`src/rtl/neuron_core_wb_slave.sv`:
```
`default_nettype none
// ============================================================================
//  Module      : neuron_core_wb_slave
//  Description : Wishbone slave front end for the 256-neuron core. Registers
//                in-window requests, issues single-cycle read/write strobes to
//                the core decoder, waits a fixed read latency and returns a
//                registered one-cycle acknowledge.
//  Revision    : 1.0 - initial release
// ============================================================================
module neuron_core_wb_slave #(
    parameter logic [31:0] BASE_ADDR    = 32'h3000_0000,
    parameter logic [31:0] ADDR_MASK    = 32'hFFFF_8000,
    parameter int          READ_LATENCY = 2
) (
    input  logic        wb_clk_i,
    input  logic        wb_rst_n,
    input  logic        wb_cyc_i,
    input  logic        wb_stb_i,
    input  logic        wb_we_i,
    input  logic [3:0]  wb_sel_i,
    input  logic [31:0] wb_adr_i,
    input  logic [31:0] wb_dat_i,
    output logic        wb_ack_o,
    output logic [31:0] wb_dat_o,
    output logic [31:0] core_addr,
    output logic [31:0] core_wdata,
    output logic [3:0]  core_sel,
    output logic        core_we,
    output logic        core_re,
    input  logic [31:0] core_rdata
);

    // Counter preload: WAIT counts down from here to zero, so the capture edge
    // lands READ_LATENCY cycles after the core_re cycle.
    localparam logic [2:0] c_LAT_M1 = 3'(READ_LATENCY - 1);

    // Region codes from core_addr[14:13]; only region 3 is unmapped for reads,
    // and only regions 0/1 (bit 14 clear) accept writes.
    localparam logic [1:0] c_REGION_UNMAPPED = 2'b11;

    typedef enum logic [1:0] {
        S_IDLE = 2'd0,
        S_CMD  = 2'd1,
        S_WAIT = 2'd2,
        S_ACK  = 2'd3
    } state_t;

    state_t      r_state;
    state_t      w_state_nxt;
    logic [2:0]  r_cnt;
    logic [2:0]  w_cnt_nxt;
    logic [31:0] r_rd_buf;
    logic [31:0] w_rd_buf_nxt;
    logic        r_ack;
    logic        w_ack_nxt;
    logic [31:0] r_dat;
    logic [31:0] w_dat_nxt;
    logic        r_core_we;
    logic        w_core_we_nxt;
    logic        r_core_re;
    logic        w_core_re_nxt;
    logic        r_we_req;
    logic [31:0] r_addr;
    logic [31:0] r_wdata;
    logic [3:0]  r_sel;

    logic        w_hit;
    logic        w_accept;
    logic [1:0]  w_in_region;
    logic [1:0]  w_lat_region;

    assign w_hit        = ((wb_adr_i & ADDR_MASK) == (BASE_ADDR & ADDR_MASK));
    assign w_accept     = (r_state == S_IDLE) & wb_cyc_i & wb_stb_i & w_hit;
    assign w_in_region  = wb_adr_i[14:13];
    assign w_lat_region = r_addr[14:13];

    // State, counter, read buffer and registered outputs.
    always_ff @(posedge wb_clk_i or negedge wb_rst_n) begin
        if (!wb_rst_n) begin
            r_state   <= S_IDLE;
            r_cnt     <= 3'd0;
            r_rd_buf  <= 32'd0;
            r_ack     <= 1'b0;
            r_dat     <= 32'd0;
            r_core_we <= 1'b0;
            r_core_re <= 1'b0;
        end else begin
            r_state   <= w_state_nxt;
            r_cnt     <= w_cnt_nxt;
            r_rd_buf  <= w_rd_buf_nxt;
            r_ack     <= w_ack_nxt;
            r_dat     <= w_dat_nxt;
            r_core_we <= w_core_we_nxt;
            r_core_re <= w_core_re_nxt;
        end
    end

    // Request latch: captured only on accept, held until the next accept.
    always_ff @(posedge wb_clk_i or negedge wb_rst_n) begin
        if (!wb_rst_n) begin
            r_we_req <= 1'b0;
            r_addr   <= 32'd0;
            r_wdata  <= 32'd0;
            r_sel    <= 4'h0;
        end else if (w_accept) begin
            r_we_req <= wb_we_i;
            r_addr   <= wb_adr_i;
            r_wdata  <= wb_dat_i;
            r_sel    <= wb_sel_i;
        end
    end

    // Next-state logic. Strobes are decided at accept time so that the
    // registered strobe is high exactly during the CMD cycle.
    always_comb begin
        w_state_nxt   = r_state;
        w_cnt_nxt     = r_cnt;
        w_rd_buf_nxt  = r_rd_buf;
        w_ack_nxt     = 1'b0;
        w_dat_nxt     = 32'd0;
        w_core_we_nxt = 1'b0;
        w_core_re_nxt = 1'b0;
        case (r_state)
            S_IDLE: begin
                if (w_accept) begin
                    w_state_nxt   = S_CMD;
                    w_core_we_nxt = wb_we_i & ~w_in_region[1] & (|wb_sel_i);
                    w_core_re_nxt = ~wb_we_i & (w_in_region != c_REGION_UNMAPPED);
                end
            end
            S_CMD: begin
                if (!wb_cyc_i) begin
                    w_state_nxt = S_IDLE;
                end else if (r_we_req) begin
                    w_state_nxt = S_ACK;
                    w_ack_nxt   = 1'b1;
                end else if (w_lat_region == c_REGION_UNMAPPED) begin
                    w_rd_buf_nxt = 32'd0;
                    w_state_nxt  = S_ACK;
                    w_ack_nxt    = 1'b1;
                end else begin
                    w_cnt_nxt   = c_LAT_M1;
                    w_state_nxt = S_WAIT;
                end
            end
            S_WAIT: begin
                if (!wb_cyc_i) begin
                    w_state_nxt = S_IDLE;
                end else if (r_cnt == 3'd0) begin
                    w_rd_buf_nxt = core_rdata;
                    w_dat_nxt    = core_rdata;
                    w_ack_nxt    = 1'b1;
                    w_state_nxt  = S_ACK;
                end else begin
                    w_cnt_nxt = r_cnt - 3'd1;
                end
            end
            S_ACK: begin
                w_state_nxt = S_IDLE;
            end
            default: begin
                w_state_nxt = S_IDLE;
            end
        endcase
    end

    assign wb_ack_o   = r_ack;
    assign wb_dat_o   = r_dat;
    assign core_addr  = r_addr;
    assign core_wdata = r_wdata;
    assign core_sel   = r_sel;
    assign core_we    = r_core_we;
    assign core_re    = r_core_re;

endmodule
`default_nettype wire

```
`config.mk`:
```
export PLATFORM = ihp-sg13g2
export DESIGN_NAME = neuron_core_wb_slave
export DESIGN_NICKNAME = d
export VERILOG_FILES = /design/src/rtl/neuron_core_wb_slave.sv
export SDC_FILE = /design/constraint.sdc
export NUM_CORES = 1
export LEC_CHECK = 0
export ABC_AREA = 1
export BUFFER_PORTS_ARGS = -buffer_cell sg13g2_buf_4
export CAP_MARGIN = 20
export CORE_AREA = 22 22 190 143
export DETAILED_ROUTE_END_ITERATION = 8
export DIE_AREA = 0 0 212 165
export PLACE_DENSITY = 0.69
export SYNTH_ARGS = -nofsm -noshare
export SYNTH_HDL_FRONTEND = slang
export SYNTH_SLANG_ARGS = --single-unit
```
`constraint.sdc`:
```
create_clock -name wb_clk_i -period 2.4 [get_ports wb_clk_i]
set_clock_uncertainty 0.05 [all_clocks]
set_input_delay 0.24 -clock wb_clk_i [delete_from_list [all_inputs] [get_ports wb_clk_i]]
set_output_delay 0.24 -clock wb_clk_i [all_outputs]
set_load 0.005 [all_outputs]
```
==> out/metrics.cfg <==
[logic_synthesis]
synth_fp_nets = 505
syn_inst = 400
synth.yosys.seq_area_share = 0.6871
ys_types = 19
syn_avg_cell_area_sq_um = 19.43
synthMuxAreaShare = 0
syn-cell-area_sq_mm = 0.007771
synth-seq-cells = 109
netlist.area_leader.share = 0.6871
synth_comb_area_leader = simple AND/OR/NAND/NOR gates
ys.warnings.count = 1
synth_compound_area_frac = 0.07050
ys_top_cells_by_area = dfrbpq_1 69%, nand2_1 6.4%, o21ai_1 6.3%, and3_1 5.2%, inv_1 4.6%
synth_top_area_cell = dfrbpq_1
synth_simple_gate_area_frac = 0.1667
synthXorXnorAreaFrac = 0

[setup_path]
crit_path_end = core_addr[8]
crit_start = r_state[0]
timing.rr.start = r_state[0]
cp-end-kind = flop
setup.worst_path.class = flop to flop
r2r_end = core_addr[8]
crit_fanout = 8
worstPathRequired_ns = 2.52
r2r_setup_slack_ns = 0.94
critical_path_arrival_ns = 1.58
startpoint_type = flop
reg2reg_depth = 7

[global_route]
grt_usage = 0.07229
antenna_found_initial = 0
overflow = 0
grt_pass1_vias = 3791
grt_pass1_wl_mm = 27.92
grt_start_max_net_pins = 17

[power_and_ir_drop]
vdd_drop_max_mv = 2.942
power.leakage_nw = 602.9
p_per_area_mw_per_mm2 = 382.5
total_power_mw = 4.455

[floorplan]
die_area_sq_mm = 0.03498
core_sq_mm = 0.01963
fp.dieH_um = 165
die_x_um = 212
rows = 31
nWellTaps = 0
ios = 208
initial_core_util = 0.3959

[clocking]
ctsHtreeMaxLevel = 4
cts_sinks = 109
ctsHoldBuffers = 0
cts_root_buf = buf_8
clkTransAtPathRegs_ns = 0.03
post_cts_resized = 0
postCtsSetupRepairBufs = 0
cts_tree = built
clock_latency_ns = 0.30
clockBufferDepth = 2
numCtsBuffers = 17

[cells_and_area]
layout-drive-gt1-share = 0.3538
num-fill-cells = 1013
final_nets = 757
final_core_util = 0.5934
final_common_cell = buf_4
num_antenna_cells = 0
syn_to_final_growth_pct = 49.89
mostFrequentLayoutCells = 207 x buf_4, 109 x dfrbpq_1, 69 x inv_1, 69 x nand2_1, 54 x o21ai_1
finalNonFillerCells = 653

[sta]
slew-limit-headroom = 0.8781
final-setup-viol-count = 0
final_max_slew_viol_count = 0
min_period_ns = 1.458
fmax_mhz = 685.9
rsz0062_at_grt = false
finalHoldViolations = 0
fanout_violations = 1
worstMarginPinSlew_ns = 0.3056
post-route-period-util = 0.6075
tns_ns = 0
timing.final.ws_setup_ns = 0.9421

[routing]
avgViaCountPerCell = 5.282
routedWlPerCell_um = 28.77
routed_wl_mm = 18.79
route.detailed.drc = 0
vias = 3449
firstDrtPassIters = 4
route.antenna.remaining_nets = 0
first_iter_violations = 118

[run]
max_cap_viol_count = 0

[placement]
place_inst = 633
dp.final_hpwl_mm = 15.87
io_buffer_count = 207
finalWeightedCongestion = 0.5717
pre_cts_ws_ns = 0.7882

[status]
violations = max-fanout violations
outcome = finished, violations left

[min_path]
hold_class = input port to flop

==> registers in the layout, summed over array words and instances, names as in the netlist, 2 cells and up <==
register    cells
r_cnt           3
core_wdata     32
core_sel        4
r_state         2
wb_dat_o       32
core_addr      32
==> per-layer routing <==
metal,routed length (um),global-route usage,share of wire,vias up
Metal5,0,0,0,-
Metal4,97,0,0.0052,0
Metal3,8166,0.1149,0.43,20
Metal2,10520,0.1827,0.56,1589
Metal1,-,-,-,1840
==> Yosys cell counts (all sizes together) <==
| cell type | instances |
|---|---|
| dfrbpq | 109 |
| nand2b | 3 |
| and3 | 32 |
| buf | 19 |
| nand2 | 69 |
| inv | 67 |
| nor4 | 2 |
| nor2 | 18 |
| a21oi | 4 |
| nor2b | 19 |
| o21ai | 54 |
| a22oi | 2 |
| nand3 | 2 |
==> report_power, final <==
part           total, mW  switching, mW  internal (mW)
combinational      0.396          0.202          0.194
clock               1.49          0.490           1.00
sequential          2.57         0.0224           2.55
total               4.46          0.714           3.74
==> worst max-delay path, cell delays in order, from the launching register on <==
cell	delay, ns
dfrbpq_1	0.21
nor2_2	0.10
nor2b_1	0.14
nand3_1	0.29
buf_1	0.20
buf_1	0.11
buf_1	0.13
o21ai_1	0.10
==> cell type report <==
| cell class | instances | area (sq um) | share of cell area |
|---|---|---|---|
| sequential | 109 | 5340 | 0.4584 |
| timing repair buffer | 252 | 3333 | 0.2861 |
| multi-input combinational | 205 | 1843 | 0.1583 |
| clock buffer | 17 | 749.3 | 0.06433 |
| inverter | 67 | 366.5 | 0.03146 |
| clock inverter | 3 | 16.33 | 0.001402 |
==> worst min path at each step <==
stage / cells after the start / slack (ns) / startpoint / end
final: 2 / 0.03 / wb_we_i / core_re
after global routing: 2 / 0.02 / wb_we_i / core_re
after CTS: 2 / 0.02 / wb_we_i / core_re
after detailed placement: 1 / 0.22 / core_addr[21] / core_addr[21]
after global placement: 2 / 0.22 / r_cnt[2] / r_cnt[2]
after floorplan: 2 / 0.21 / r_cnt[2] / r_cnt[2]
==> cells by family (layout without fill, tap and decap cells) <==
family,Yosys count,after routing
simple gates,145,145
flops,109,109
buf+inv,86,339
compound gates,60,60
==> metrics by stage <==
step	hold slack [ns]	cell area, sq um
floorplan	0.2060	7771
global placement	0.2152	10880
detailed placement	0.2197	10880
CTS	0.02481	11650
global route	0.01788	11650
finish	0.03340	11650
No activity file was read; power rests on OpenSTA's default activity.
